==> config.mk <==
export PLATFORM = ihp-sg13g2
export DESIGN_NAME = mealy_stream_arbiter_flat
export DESIGN_NICKNAME = d
export VERILOG_FILES = /design/src/rtl/mealy_stream_arbiter_pkg.sv /design/src/rtl/mealy_stream_arbiter_if.sv /design/src/rtl/mealy_stream_arbiter_mealy_core.sv /design/src/rtl/mealy_stream_arbiter.sv /design/src/flat_wrapper.sv
export SDC_FILE = /design/constraint.sdc
export NUM_CORES = 1
export LEC_CHECK = 0
export BUFFER_PORTS_ARGS = -buffer_cell sg13g2_buf_2
export CELL_PAD_IN_SITES_DETAIL_PLACEMENT = 2
export CELL_PAD_IN_SITES_GLOBAL_PLACEMENT = 2
export CORE_MARGIN = 22
export CORE_UTILIZATION = 34
export DETAILED_ROUTE_END_ITERATION = 8
export GPL_TIMING_DRIVEN = 0
export PLACE_DENSITY = 0.81
export SYNTH_ARGS = -nofsm -noshare
export SYNTH_HDL_FRONTEND = slang
export SYNTH_SLANG_ARGS = --single-unit
==> constraint.sdc <==
create_clock -name clk -period 0.88 [get_ports clk]
set_clock_uncertainty 0.1 [all_clocks]
set_input_delay 0.132 -clock clk [delete_from_list [all_inputs] [get_ports clk]]
set_output_delay 0.132 -clock clk [all_outputs]
set_load 0.01 [all_outputs]
==> src/rtl/mealy_stream_arbiter_pkg.sv <==
// Shared encodings for the Mealy stream arbiter: engine states and controller states.
package mealy_stream_arbiter_pkg;

  typedef enum logic [1:0] {
    S0 = 2'b00,
    S1 = 2'b01,
    S2 = 2'b10,
    S3 = 2'b11
  } eng_state_t;

  typedef enum logic [1:0] {
    IDLE  = 2'b00,
    SHIFT = 2'b01,
    DONE  = 2'b10
  } ctrl_state_t;

endpackage

==> src/rtl/mealy_stream_arbiter_if.sv <==
// Request/response bundle between two requesters and the Mealy stream arbiter.
interface mealy_stream_arbiter_if
  import mealy_stream_arbiter_pkg::*;
#(
  parameter int WIDTH = 8
);
  // Handshake: a word moves when reqN_valid && reqN_ready are both high at a rising edge;
  // ready is combinational and may be high only in IDLE; rsp_valid is a one-cycle pulse, no backpressure.
  logic             req0_valid;
  logic [WIDTH-1:0] req0_data;
  logic             req0_ready;
  logic             req1_valid;
  logic [WIDTH-1:0] req1_data;
  logic             req1_ready;
  logic             rsp_valid;
  logic             rsp_id;
  logic [WIDTH-1:0] rsp_data;
  eng_state_t       rsp_state;
  logic             busy;

  modport master (
    output req0_valid, req0_data, req1_valid, req1_data,
    input  req0_ready, req1_ready, rsp_valid, rsp_id, rsp_data, rsp_state, busy
  );

  modport slave (
    input  req0_valid, req0_data, req1_valid, req1_data,
    output req0_ready, req1_ready, rsp_valid, rsp_id, rsp_data, rsp_state, busy
  );
endinterface

==> src/rtl/mealy_stream_arbiter_mealy_core.sv <==
// Four-state Mealy engine: y is combinational from (state, x); clr restarts it at S0.
module mealy_core
  import mealy_stream_arbiter_pkg::*;
(
  input  logic       clk,
  input  logic       rst,
  input  logic       clr,
  input  logic       x,
  output logic       y,
  output eng_state_t state
);

  eng_state_t state_d;

  always_ff @(posedge clk or negedge rst) begin
    if (!rst)     state <= S0;
    else if (clr) state <= S0;
    else          state <= state_d;
  end

  always_comb begin
    state_d = state;
    y       = 1'b0;
    case (state)
      S0: if (x) begin state_d = S0; y = 1'b1; end
          else   begin state_d = S1; y = 1'b0; end
      S1: if (x) begin state_d = S3; y = 1'b0; end
          else   begin state_d = S2; y = 1'b1; end
      S2: if (x) begin state_d = S1; y = 1'b0; end
          else   begin state_d = S0; y = 1'b1; end
      S3: if (x) begin state_d = S2; y = 1'b1; end
          else   begin state_d = S3; y = 1'b0; end
      default: begin state_d = S0; y = 1'b0; end
    endcase
  end

endmodule

==> src/rtl/mealy_stream_arbiter.sv <==
// Round-robin arbiter for two requesters feeding one word at a time, MSB first,
// through a Mealy engine and returning the collected y bits.
module mealy_stream_arbiter
  import mealy_stream_arbiter_pkg::*;
#(
  parameter int WIDTH = 8
) (
  input  logic                  clk,
  input  logic                  rst,
  mealy_stream_arbiter_if.slave bus,
  output ctrl_state_t           fsm_state
);

  localparam int CW = $clog2(WIDTH + 1);
  localparam logic [CW-1:0] LAST_BIT = CW'(WIDTH - 1);
  localparam logic [CW-1:0] MAX_CNT  = CW'(WIDTH);

  ctrl_state_t      state_q, state_d;
  logic             grant, last_grant_q;
  logic             accept0, accept1, accept;
  logic [WIDTH-1:0] word_q, res_q, hold_data_q;
  logic [CW-1:0]    cnt_q;
  logic             id_q, hold_id_q;
  eng_state_t       eng_state, hold_state_q;
  logic             x, y, last_bit;

  // Tie goes to whoever did not win last time.
  always_comb begin
    grant = ~last_grant_q;
    if (bus.req0_valid && !bus.req1_valid)      grant = 1'b0;
    else if (bus.req1_valid && !bus.req0_valid) grant = 1'b1;
  end

  assign accept0  = (state_q == IDLE) && bus.req0_valid && !grant;
  assign accept1  = (state_q == IDLE) && bus.req1_valid &&  grant;
  assign accept   = accept0 || accept1;
  assign last_bit = (state_q == SHIFT) && (cnt_q == LAST_BIT);
  assign x        = (state_q == SHIFT) ? word_q[WIDTH-1] : 1'b0;

  always_ff @(posedge clk or negedge rst) begin
    if (!rst) state_q <= IDLE;
    else      state_q <= state_d;
  end

  always_comb begin
    state_d = state_q;
    case (state_q)
      IDLE:    if (accept) state_d = SHIFT;
      SHIFT:   if (last_bit) state_d = DONE;
      DONE:    state_d = IDLE;
      default: state_d = IDLE;
    endcase
  end

  always_ff @(posedge clk or negedge rst) begin
    if (!rst) begin
      last_grant_q <= 1'b1;
      word_q       <= '0;
      res_q        <= '0;
      cnt_q        <= '0;
      id_q         <= 1'b0;
      hold_data_q  <= '0;
      hold_state_q <= S0;
      hold_id_q    <= 1'b0;
    end else begin
      if (accept) begin
        word_q       <= accept1 ? bus.req1_data : bus.req0_data;
        id_q         <= accept1;
        last_grant_q <= accept1;
        cnt_q        <= '0;
      end
      if (state_q == SHIFT) begin
        word_q <= {word_q[WIDTH-2:0], 1'b0};
        res_q  <= {res_q[WIDTH-2:0], y};
        if (cnt_q != MAX_CNT) cnt_q <= cnt_q + 1'b1;
      end
      // Freeze the result so it survives the next word's SHIFT phase.
      if (state_q == DONE) begin
        hold_data_q  <= res_q;
        hold_state_q <= eng_state;
        hold_id_q    <= id_q;
      end
    end
  end

  mealy_core u_core (
    .clk   (clk),
    .rst   (rst),
    .clr   (accept),
    .x     (x),
    .y     (y),
    .state (eng_state)
  );

  assign bus.req0_ready = accept0;
  assign bus.req1_ready = accept1;
  assign bus.rsp_valid  = (state_q == DONE);
  assign bus.rsp_id     = (state_q == DONE) ? id_q      : hold_id_q;
  assign bus.rsp_data   = (state_q == DONE) ? res_q     : hold_data_q;
  assign bus.rsp_state  = (state_q == DONE) ? eng_state : hold_state_q;
  assign bus.busy       = (state_q != IDLE);
  assign fsm_state      = state_q;

endmodule

==> src/flat_wrapper.sv <==
// flat-port wrapper written by rule: the top's interface ports become plain ports
module mealy_stream_arbiter_flat import mealy_stream_arbiter_pkg::*;
#(
  parameter int WIDTH = 8
)
  (clk, rst, fsm_state, bus_req0_valid, bus_req0_data, bus_req1_valid, bus_req1_data, bus_req0_ready, bus_req1_ready, bus_rsp_valid, bus_rsp_id, bus_rsp_data, bus_rsp_state, bus_busy);
  mealy_stream_arbiter_if #(.WIDTH(WIDTH)) bus_i ();
  input  logic clk;
  input  logic rst;
  output ctrl_state_t fsm_state;
  input wire logic [$bits(bus_i.req0_valid)-1:0] bus_req0_valid;
  input wire logic [$bits(bus_i.req0_data)-1:0] bus_req0_data;
  input wire logic [$bits(bus_i.req1_valid)-1:0] bus_req1_valid;
  input wire logic [$bits(bus_i.req1_data)-1:0] bus_req1_data;
  output wire logic [$bits(bus_i.req0_ready)-1:0] bus_req0_ready;
  output wire logic [$bits(bus_i.req1_ready)-1:0] bus_req1_ready;
  output wire logic [$bits(bus_i.rsp_valid)-1:0] bus_rsp_valid;
  output wire logic [$bits(bus_i.rsp_id)-1:0] bus_rsp_id;
  output wire logic [$bits(bus_i.rsp_data)-1:0] bus_rsp_data;
  output wire logic [$bits(bus_i.rsp_state)-1:0] bus_rsp_state;
  output wire logic [$bits(bus_i.busy)-1:0] bus_busy;
  assign bus_i.req0_valid = bus_req0_valid;
  assign bus_i.req0_data = bus_req0_data;
  assign bus_i.req1_valid = bus_req1_valid;
  assign bus_i.req1_data = bus_req1_data;
  assign bus_req0_ready = bus_i.req0_ready;
  assign bus_req1_ready = bus_i.req1_ready;
  assign bus_rsp_valid = bus_i.rsp_valid;
  assign bus_rsp_id = bus_i.rsp_id;
  assign bus_rsp_data = bus_i.rsp_data;
  assign bus_rsp_state = bus_i.rsp_state;
  assign bus_busy = bus_i.busy;
  mealy_stream_arbiter #(.WIDTH(WIDTH)) u_core (.clk(clk), .rst(rst), .bus(bus_i), .fsm_state(fsm_state));
endmodule
==> impl_metrics.toml, run 1 <==
[floorplanning]
start_util = 0.3583
die_area_um2 = 19340
fp.dieW_um = 139.1
tap_cells = 0
rows = 24
ios = 37
die_y_um = 139.1
core_area_um2 = 8578

[worst_setup_path]
endpoint_kind = "output port"
critPathArrivalTime_ns = 0.98
cp_top_family = "buffers and inverters"
crit_chain = "inv_4, nand2_2, buf_8, buf_16, mux2_1, buf_2"
crit_required_ns = 0.65
cp_max_fo = 8
crit_slowest_cell = "dfrbpq_2"
ff2ff_setup_slack_ns = -0.31
max_stage_delay_ns = 0.22
critPathBufInv = 4
crit_type = "reg2out"
crit_path_start_kind = "register"

[global_routing]
grt_max_degree = 9
antenna_found_initial = 0
gr-total-overflow = 0
grt_pass1_vias = 1617
grt_pass1_wl_um = 12210
grt.total_usage = 0.05984

[power_and_ir_drop]
ir_drop_uv = 10360
p_total_uw = 6832
pwr_density_cell_nw_per_um2 = 1516
power_frac_seq = 0.518
clkPwrFrac = 0.127
p_sw_frac = 0.2618
combPwrFrac = 0.354
internal-power_uw = 5043
p_leak_uw = 0.2841
p_sw_uw = 1789

[sta]
tns_ns = -11.57
hold_viol = 0
finalCritPeriodShare = 1.377
rsz0062_at_grt = "true"
report.final.setup_viol = 52
worst_pin_slew_ns = 0.2415
holdWs_ns = 0.04959
fin_crit_ns = 1.212
finalWorstSetupSlack_ns = -0.3319
max_slew_margin = 0.9037
drv_fanout = 0
fmax_ghz = 0.8251
slew_viol_final = 0

[synth]
yosysSeqAreaShare = 0.5898
synth_area_um2 = 3074
ys_ff_latch = 37
avgSynthCellArea_um2 = 20.91
syn_nets = 167
yosys.cell_types.count = 24
yosys_warnings = 1
synthCells = 147

[finish]
fin_cells = 253
finalInstanceArea_um2 = 4507
drive_above_1_share = 0.4032
nets = 269
syn_to_final_growth_pct = 46.64
mostFrequentLayoutCells = "buf_2, dfrbpq_1, buf_1"
n_antenna_cell = 0
final_common_cell = "buf_2"

[cts]
cts_tree = "built"
cts_hold_buffers = 0
numCtsBuffers = 9
clkLatencyLatePin_ns = 0.24
clock_path_buffers = 2
htree_levels = 3
cts_sinks = 37
clk_pin_slew_worst_paths_ns = 0.05
root_buffer = "buf_4"

[worst_hold_path]
hp-class = "in2reg"

[run_status]
status = "finished, violations left"
violations = "negative setup slack"

[detailed_routing]
drtIter0Drc = 78
wl_per_cell_um = 34.65
vias_per_cell = 5.877
wl_metal3_um = 3382
vias = 1487
ant_nets = 0
top_layer_used = "Metal4"
drt-metal2-wl_um = 5197
finalWirelength_um = 8767
wl_metal4_um = 187
remaining_drc_errors = 0
drtPass1Iterations = 4

[placement]
dp.cells = 193
gp_congestion = 0.5288
hpwl_um = 5104
postPlaceCellArea_um2 = 3478
port_buffers = 36

[flow_run]
cap_violations = 0
metrics by stage:
step	worst slack (ns)	utilization
CTS	-0.3039	0.4939
global route	-0.4120	0.5254
global placement	-0.1404	0.3970
finish	-0.3319	0.5254
floorplan	-0.01185	-
detailed placement	-0.5191	0.4055
final cells by class:
class,instances,area (um2)
fill,534,4072
sequential,37,1818
multi-input combinational,87,1134
timing repair buffer,92,1172
inverter,18,116.1
buffer,4,97.98
clock buffer,12,152.4
clock inverter,3,16.33
worst paths after layout:
path                                                         end  depth (start not counted)                              from
worst min-delay path                u_core.word_q[5]$_DFFE_PN0P_                          4                  bus_req0_data[5]
worst max-delay path                             bus_rsp_data[3]                          6   u_core.fsm_state[0]$_DFFE_PN0P_
worst max register to register         u_core.cnt_q[1]$_DFF_PN0_                          8   u_core.fsm_state[0]$_DFFE_PN0P_
worst min register to register  u_core.u_core.state[1]$_DFF_PN0_                          1  u_core.u_core.state[0]$_DFF_PN0_
max in group asynchronous              u_core.cnt_q[2]$_DFF_PN0_                          3                               rst
min in group asynchronous            u_core.res_q[6]$_DFFE_PN0P_                          2                               rst
kinds of logic (layout without fill, tap and decap cells):
group                  count (synthesis)  after routing  synth area share
flip-flops                            37             37            0.5898
buffers and inverters                 23            129           0.05726
AO/OA/AOI/OAI                         29             29           0.09618
XOR/XNOR                               4              4           0.01889
multiplexers                          27             27            0.1618
AND/OR/NAND/NOR                       27             27           0.07615
tightest hold or removal path, delay by kind of cell:
family | cells | cell delay [ns]
compound gates | 1 | 0.05
buf+inv | 2 | 0.09
mux | 1 | 0.09
what timing repair did:
item	CTS	global route
pin swaps	14	8
resized for setup	44	27
setup endpoints to repair	46	52
setup buffers	40	14
layer usage:
| layer | vias up | track usage |
|---|---|---|
| Metal3 | 21 | 0.08685 |
| Metal2 | 735 | 0.1571 |
| Metal5 | - | 0 |
| Metal4 | 0 | 0.004825 |
| Metal1 | 731 | - |
sequential cells by signal, summed over array words and instances (netlist names), 2 cells and up:
name and flops:
u_core.res_q 8, u_core.hold_data_q 8, u_core.word_q 8, u_core.fsm_state 2, u_core.cnt_q 4, u_core.hold_state_q 2
u_core.u_core.state 2
Yosys cell counts (all sizes together):
master	instances	area, um2
dfrbpq	37	1813
a22oi	4	43.39
buf	5	76.20
nand2	10	72.58
and2	2	18.14
a21oi	3	27.22
nand2b	2	23.59
xor2	1	14.52
nor2	7	61.69
a21o	7	88.91
nand4	2	21.77
o21ai	15	136.1
mux2	27	497.1
nand3	1	9.072
xnor2	3	43.55
inv	18	99.79
nor2b	2	18.14
nor3	1	9.072
power by group through the flow:
stage               combinational, uW  clock (uW)  sequential (uW)
floorplan                         987           0             3440
global placement                 1340           0             3490
detailed placement               1450           0             3540
CTS                              2110         850             3520
global route                     2590         968             3590
finish                           2420         871             3540
No activity file was read; power rests on OpenSTA's default activity.
==> run 2: changes to the inputs <==
--- a/config.mk
+++ b/config.mk
@@ -13,6 +13,7 @@
 export DETAILED_ROUTE_END_ITERATION = 8
 export GPL_TIMING_DRIVEN = 0
 export PLACE_DENSITY = 0.81
+export RECOVER_POWER = 50
 export SYNTH_ARGS = -nofsm -noshare
 export SYNTH_HDL_FRONTEND = slang
 export SYNTH_SLANG_ARGS = --single-unit
==> impl_metrics.toml, run 2 (synthesis gave the netlist of run 1 again) <==
[run_status]
status = "finished, violations left"
violations = "negative setup slack"

[power_and_ir_drop]
clkPwrFrac = 0.127
ir_drop_uv = 10360
p_sw_frac = 0.2618
internal-power_uw = 5043
power_frac_seq = 0.518
p_sw_uw = 1789
pwr_density_cell_nw_per_um2 = 1516
combPwrFrac = 0.354
p_leak_uw = 0.2840

[placement]
postPlaceCellArea_um2 = 3478
pre_cts_ws_ns = -0.5191
hpwl_um = 5104
gp_congestion = 0.5288
port_buffers = 36

[floorplanning]
die_area_um2 = 19340
ios = 37
tap_cells = 0
core_area_um2 = 8578
start_util = 0.3583
die_y_um = 139.1
fp.dieW_um = 139.1
rows = 24

[cts]
cts_tree = "built"
numCtsBuffers = 9
root_buffer = "buf_4"
clkLatencyLatePin_ns = 0.24
cts_sinks = 37
htree_levels = 3
clk_pin_slew_worst_paths_ns = 0.05
clock_path_buffers = 2

[worst_setup_path]
cp_max_fo = 8
max_stage_delay_ns = 0.22
crit_chain = "inv_4, nand2_2, buf_8, buf_16, mux2_1, buf_2"
crit_path_start_kind = "register"
crit_slowest_cell = "dfrbpq_2"
critPathArrivalTime_ns = 0.98
cp_top_family = "buffers and inverters"
crit_required_ns = 0.65
endpoint_kind = "output port"
critPathBufInv = 4
crit_type = "reg2out"

[detailed_routing]
top_layer_used = "Metal4"
wl_metal3_um = 3380
drtPass1Iterations = 4
drt-metal2-wl_um = 5196
wl_per_cell_um = 34.64
vias_per_cell = 5.877
drtIter0Drc = 78
finalWirelength_um = 8764
remaining_drc_errors = 0
wl_metal4_um = 187
ant_nets = 0
vias = 1487

[sta]
finalCritPeriodShare = 1.377
max_slew_margin = 0.9037
slew_viol_final = 0
fmax_ghz = 0.8251
report.final.setup_viol = 52
worst_pin_slew_ns = 0.2415
finalWorstSetupSlack_ns = -0.3319
rsz0062_at_grt = "true"
hold_viol = 0
drv_fanout = 0
fin_crit_ns = 1.212
tns_ns = -11.57

[finish]
syn_to_final_growth_pct = 46.58
finalInstanceArea_um2 = 4505
n_antenna_cell = 0
mostFrequentLayoutCells = "buf_2, buf_1, dfrbpq_1"
nets = 269
final_common_cell = "buf_2"
drive_above_1_share = 0.3992
fillers = 535
top_regs = "u_core.hold_data_q: 8 flops, u_core.res_q: 8 flops, u_core.word_q: 8 flops"

[worst_hold_path]
hp-class = "in2reg"

[global_routing]
gr-total-overflow = 0
grt.total_usage = 0.05984
grt_pass1_wl_um = 12210
grt_pass1_vias = 1617
grt_max_degree = 9
antenna_found_initial = 0

[flow_run]
cap_violations = 0
==> run 2: cell count changes in the layout (fill, tap and decap cells not counted) <==
cell | before | now
buf_2 | 41 | 40
buf_1 | 33 | 34
==> run 2: layout make-up <==
class	instances	area [um2]	area share
plain buffers	4	97.98	0.02175
clock buffers	12	152.4	0.03383
clock inverters	3	16.33	0.003625
inverters	18	116.1	0.02578
multi-input cells	87	1134	0.2517
flip-flops and latches	37	1818	0.4035
repair buffers	92	1170	0.2598
==> run 2: power by group through the flow <==
stage,logic [uW],clock network (uW),registers [uW]
after detailed placement,1450,0,3540
final,2420,871,3540
after floorplan,987,0,3440
after global routing,2590,968,3590
after global placement,1340,0,3490
after CTS,2110,850,3520
==> run 2: stage by stage <==
step | util | hold slack, ns | total power (uW) | cells
finish | 0.5252 | 0.04959 | 6832 | 253
global route | 0.5252 | 0.03602 | 7145 | 253
CTS | 0.4939 | 0.05310 | 6484 | 243
detailed placement | 0.4055 | 0.1904 | 4990 | 193
global placement | 0.3970 | 0.1768 | 4827 | 183
floorplan | - | 0.1290 | 4426 | 147
==> run 2: metal layers <==
layer,up-vias,global-route usage
Metal4,0,0.004825
Metal5,-,0
Metal3,21,0.08685
Metal1,731,-
Metal2,735,0.1571
==> run 2: repair_timing <==
| item | in CTS | in global routing |
|---|---|---|
| hold buffers | 0 | 0 |
| setup endpoints to repair | 46 | 52 |
| resized for setup | 44 | 27 |
| setup buffers | 40 | 14 |
| pin swaps | 14 | 8 |
==> run 2: final timing paths <==
path / startpoint / endpoint / slack [ns] / cells past startpoint
max: u_core.fsm_state[0]$_DFFE_PN0P_ / bus_rsp_data[3] / -0.33 / 6
min: bus_req0_data[5] / u_core.word_q[5]$_DFFE_PN0P_ / 0.05 / 4
max reg2reg: u_core.fsm_state[0]$_DFFE_PN0P_ / u_core.cnt_q[1]$_DFF_PN0_ / -0.31 / 8
min reg2reg: u_core.u_core.state[0]$_DFF_PN0_ / u_core.u_core.state[1]$_DFF_PN0_ / 0.20 / 1
max in group asynchronous: rst / u_core.cnt_q[2]$_DFF_PN0_ / 0.11 / 3
min in group asynchronous: rst / u_core.res_q[6]$_DFFE_PN0P_ / 0.20 / 2
==> run 2: worst min-delay path, stage by stage <==
cell     delay, ns
buf_2         0.06
inv_1         0.03
mux2_2        0.09
o21ai_1       0.05
==> run 3: changes to the inputs <==
--- a/config.mk
+++ b/config.mk
@@ -16,4 +16,5 @@
 export RECOVER_POWER = 50
 export SYNTH_ARGS = -nofsm -noshare
 export SYNTH_HDL_FRONTEND = slang
+export SYNTH_HIERARCHICAL = 1
 export SYNTH_SLANG_ARGS = --single-unit
==> impl_metrics.toml, run 3 <==
[cts]
clk_pin_slew_worst_paths_ns = 0.05
clkLatencyLatePin_ns = 0.24
htree_levels = 3
numCtsBuffers = 9
clock_path_buffers = 2
cts_tree = "built"
cts_sinks = 37
root_buffer = "buf_4"
cts_hold_buffers = 0

[placement]
hpwl_um = 4707
postPlaceCellArea_um2 = 3514
port_buffers = 36
gp_congestion = 0.5203

[global_routing]
grt_pass1_vias = 1513
use_metal4 = 0
grt_max_degree = 9
grt.total_usage = 0.05093
gr-max-usage-layer = "Metal2"
metal3_usage = 0.07391
grtUsagemetal2 = 0.1379
antenna_found_initial = 0
gr-total-overflow = 0
grt_pass1_wl_um = 10560

[worst_hold_path]
hold_path_depth = 4
holdCritStartpoint = "bus_req0_data[1]"
hp-class = "in2reg"
hold_path_end = "u_core/word_q[1]$_DFFE_PN0P_"

[finish]
drive_above_1_share = 0.3871
n_antenna_cell = 0
final_common_cell = "buf_2"
syn_to_final_growth_pct = 40.25
mostFrequentLayoutCells = "buf_2, buf_1, dfrbpq_1"
nets = 264
top_regs = "u_core/hold_data_q: 8 flops, u_core/res_q: 8 flops, u_core/word_q: 8 flops"
finalInstanceArea_um2 = 4344

[floorplanning]
die_area_um2 = 19440
core_area_um2 = 8981
ios = 37
rows = 25
fp.dieW_um = 139.4
tap_cells = 0
start_util = 0.3448
die_y_um = 139.4

[synth]
yosys-top-cells-count = "dfrbpq_1, mux2_1, inv_1"
synth_area_um2 = 3097
synthTopCellsByArea = "dfrbpq_1, mux2_1, o21ai_1"
yosysSeqAreaShare = 0.5853
yosys_warnings = 5
synth_top_area_share = 0.5853
syn_nets = 168
synthCells = 148
ys_ff_latch = 37
ys.flop_type = "dfrbpq_1"
synth.most_common_cell = "dfrbpq_1"
avgSynthCellArea_um2 = 20.93
yosys.cell_types.count = 22
synth_top_cell_by_area = "dfrbpq_1"

[sta]
worst_pin_slew_ns = 0.2463
fin_crit_ns = 1.209
max_slew_margin = 0.9018
slew_viol_final = 0
finalWorstSetupSlack_ns = -0.3292
fmax_ghz = 0.8270
report.final.setup_viol = 49
drv_fanout = 0
holdWs_ns = 0.04621
rsz0062_at_grt = "true"
hold_viol = 0
tns_ns = -10.29
finalCritPeriodShare = 1.374

[flow_run]
cap_violations = 0

[detailed_routing]
remaining_drc_errors = 0
vias_per_cell = 5.419
drt-metal2-wl_um = 4271
vias = 1344
wl_metal3_um = 2763
ant_nets = 0
drtIter0Drc = 63
finalWirelength_um = 7039
wl_per_cell_um = 28.38
drtPass1Iterations = 4
wl_metal4_um = 3

[worst_setup_path]
crit_required_ns = 0.89
cp_max_fo = 3
crit_path_start_kind = "register"
rr_endpoint = "u_core/res_q[0]$_DFFE_PN0P_"
reg2regPathDepth = 8
critPathArrivalTime_ns = 1.22
ff2ff_setup_slack_ns = -0.33
r2r_start = "u_core/fsm_state[0]$_DFFE_PN0P_"
endpoint_kind = "register"
crit_type = "reg2reg"

[power_and_ir_drop]
p_total_uw = 6971
ir_drop_uv = 7463
pwr_density_cell_nw_per_um2 = 1605
p_leak_uw = 0.3209

[run_status]
status = "finished, violations left"
violations = "negative setup slack"
==> run 3: changes by cell type after synthesis, sizes merged, moves of 2 or more <==
cell and change:
a21o -2, inv +2, mux2 +2, nor2b +2
==> run 3: cell families after synthesis <==
kind of cell / share of synthesized area
muxes: 0.1734
and+or+nand+nor: 0.07265
xor gates and xnor gates: 0.01406
buffers and inverters: 0.06386
DFF: 0.5853
AOI/OAI and AO/OA: 0.09075
==> run 3: where the power goes <==
part	switching [uW]	internal (uW)	total, uW
Sequential	284	3250	3530
Combinational	1050	1540	2590
Clock	428	423	852
Total	1760	5210	6970
==> run 3: through the flow <==
stage / setup WS, ns / util / instances
floorplan: -0.08660 / - / 148
global placement: -0.2016 / 0.3832 / 184
detailed placement: -0.4905 / 0.3913 / 194
CTS: -0.2970 / 0.4669 / 239
global route: -0.3711 / 0.4836 / 248
finish: -0.3292 / 0.4836 / 248
==> run 3: how the worst max path moves through the flow <==
stage	from	endpoint	slack, ns	depth (start not counted)
after CTS	u_core/fsm_state[0]$_DFFE_PN0P_	bus_rsp_data[7]	-0.30	6
after global routing	u_core/fsm_state[0]$_DFFE_PN0P_	bus_rsp_data[7]	-0.37	6
after detailed placement	u_core/fsm_state[0]$_DFFE_PN0P_	u_core/res_q[6]$_DFFE_PN0P_	-0.49	6
after floorplan	u_core/fsm_state[1]$_DFFE_PN0P_	u_core/res_q[0]$_DFFE_PN0P_	-0.09	5
after global placement	u_core/fsm_state[1]$_DFFE_PN0P_	u_core/res_q[0]$_DFFE_PN0P_	-0.20	5
final	u_core/fsm_state[0]$_DFFE_PN0P_	u_core/res_q[0]$_DFFE_PN0P_	-0.33	8
==> run 3: worst max-delay path: stages, from the launching register on <==
cell      delay (ns)
dfrbpq_2        0.21
buf_1           0.10
buf_8           0.08
buf_8           0.06
nand2b_2        0.05
nor2_2          0.07
xnor2_1         0.16
xnor2_1         0.14
mux2_1          0.11
==> run 3: repair_timing <==
| item | CTS | global route |
|---|---|---|
| pin swaps | 10 | 6 |
| endpoints found under the setup margin | 45 | 50 |
| setup buffers | 32 | 16 |
| resized for setup | 39 | 14 |
==> run 3: layout make-up <==
class / count / area (um2)
Clock buffer: 12 / 152.4
Inverter: 20 / 125.2
Multi-Input combinational cell: 86 / 1139
Fill cell: 553 / 4638
Buffer: 4 / 97.98
Timing Repair Buffer: 86 / 994.3
Sequential cell: 37 / 1818
Clock inverter: 3 / 16.33
==> run 3: metal layers <==
metal / part of all wire / up-vias
Metal1: - / 730
Metal2: 0.61 / 612
Metal3: 0.39 / 2
Metal4: 0.00043 / 0
Metal5: 0 / -
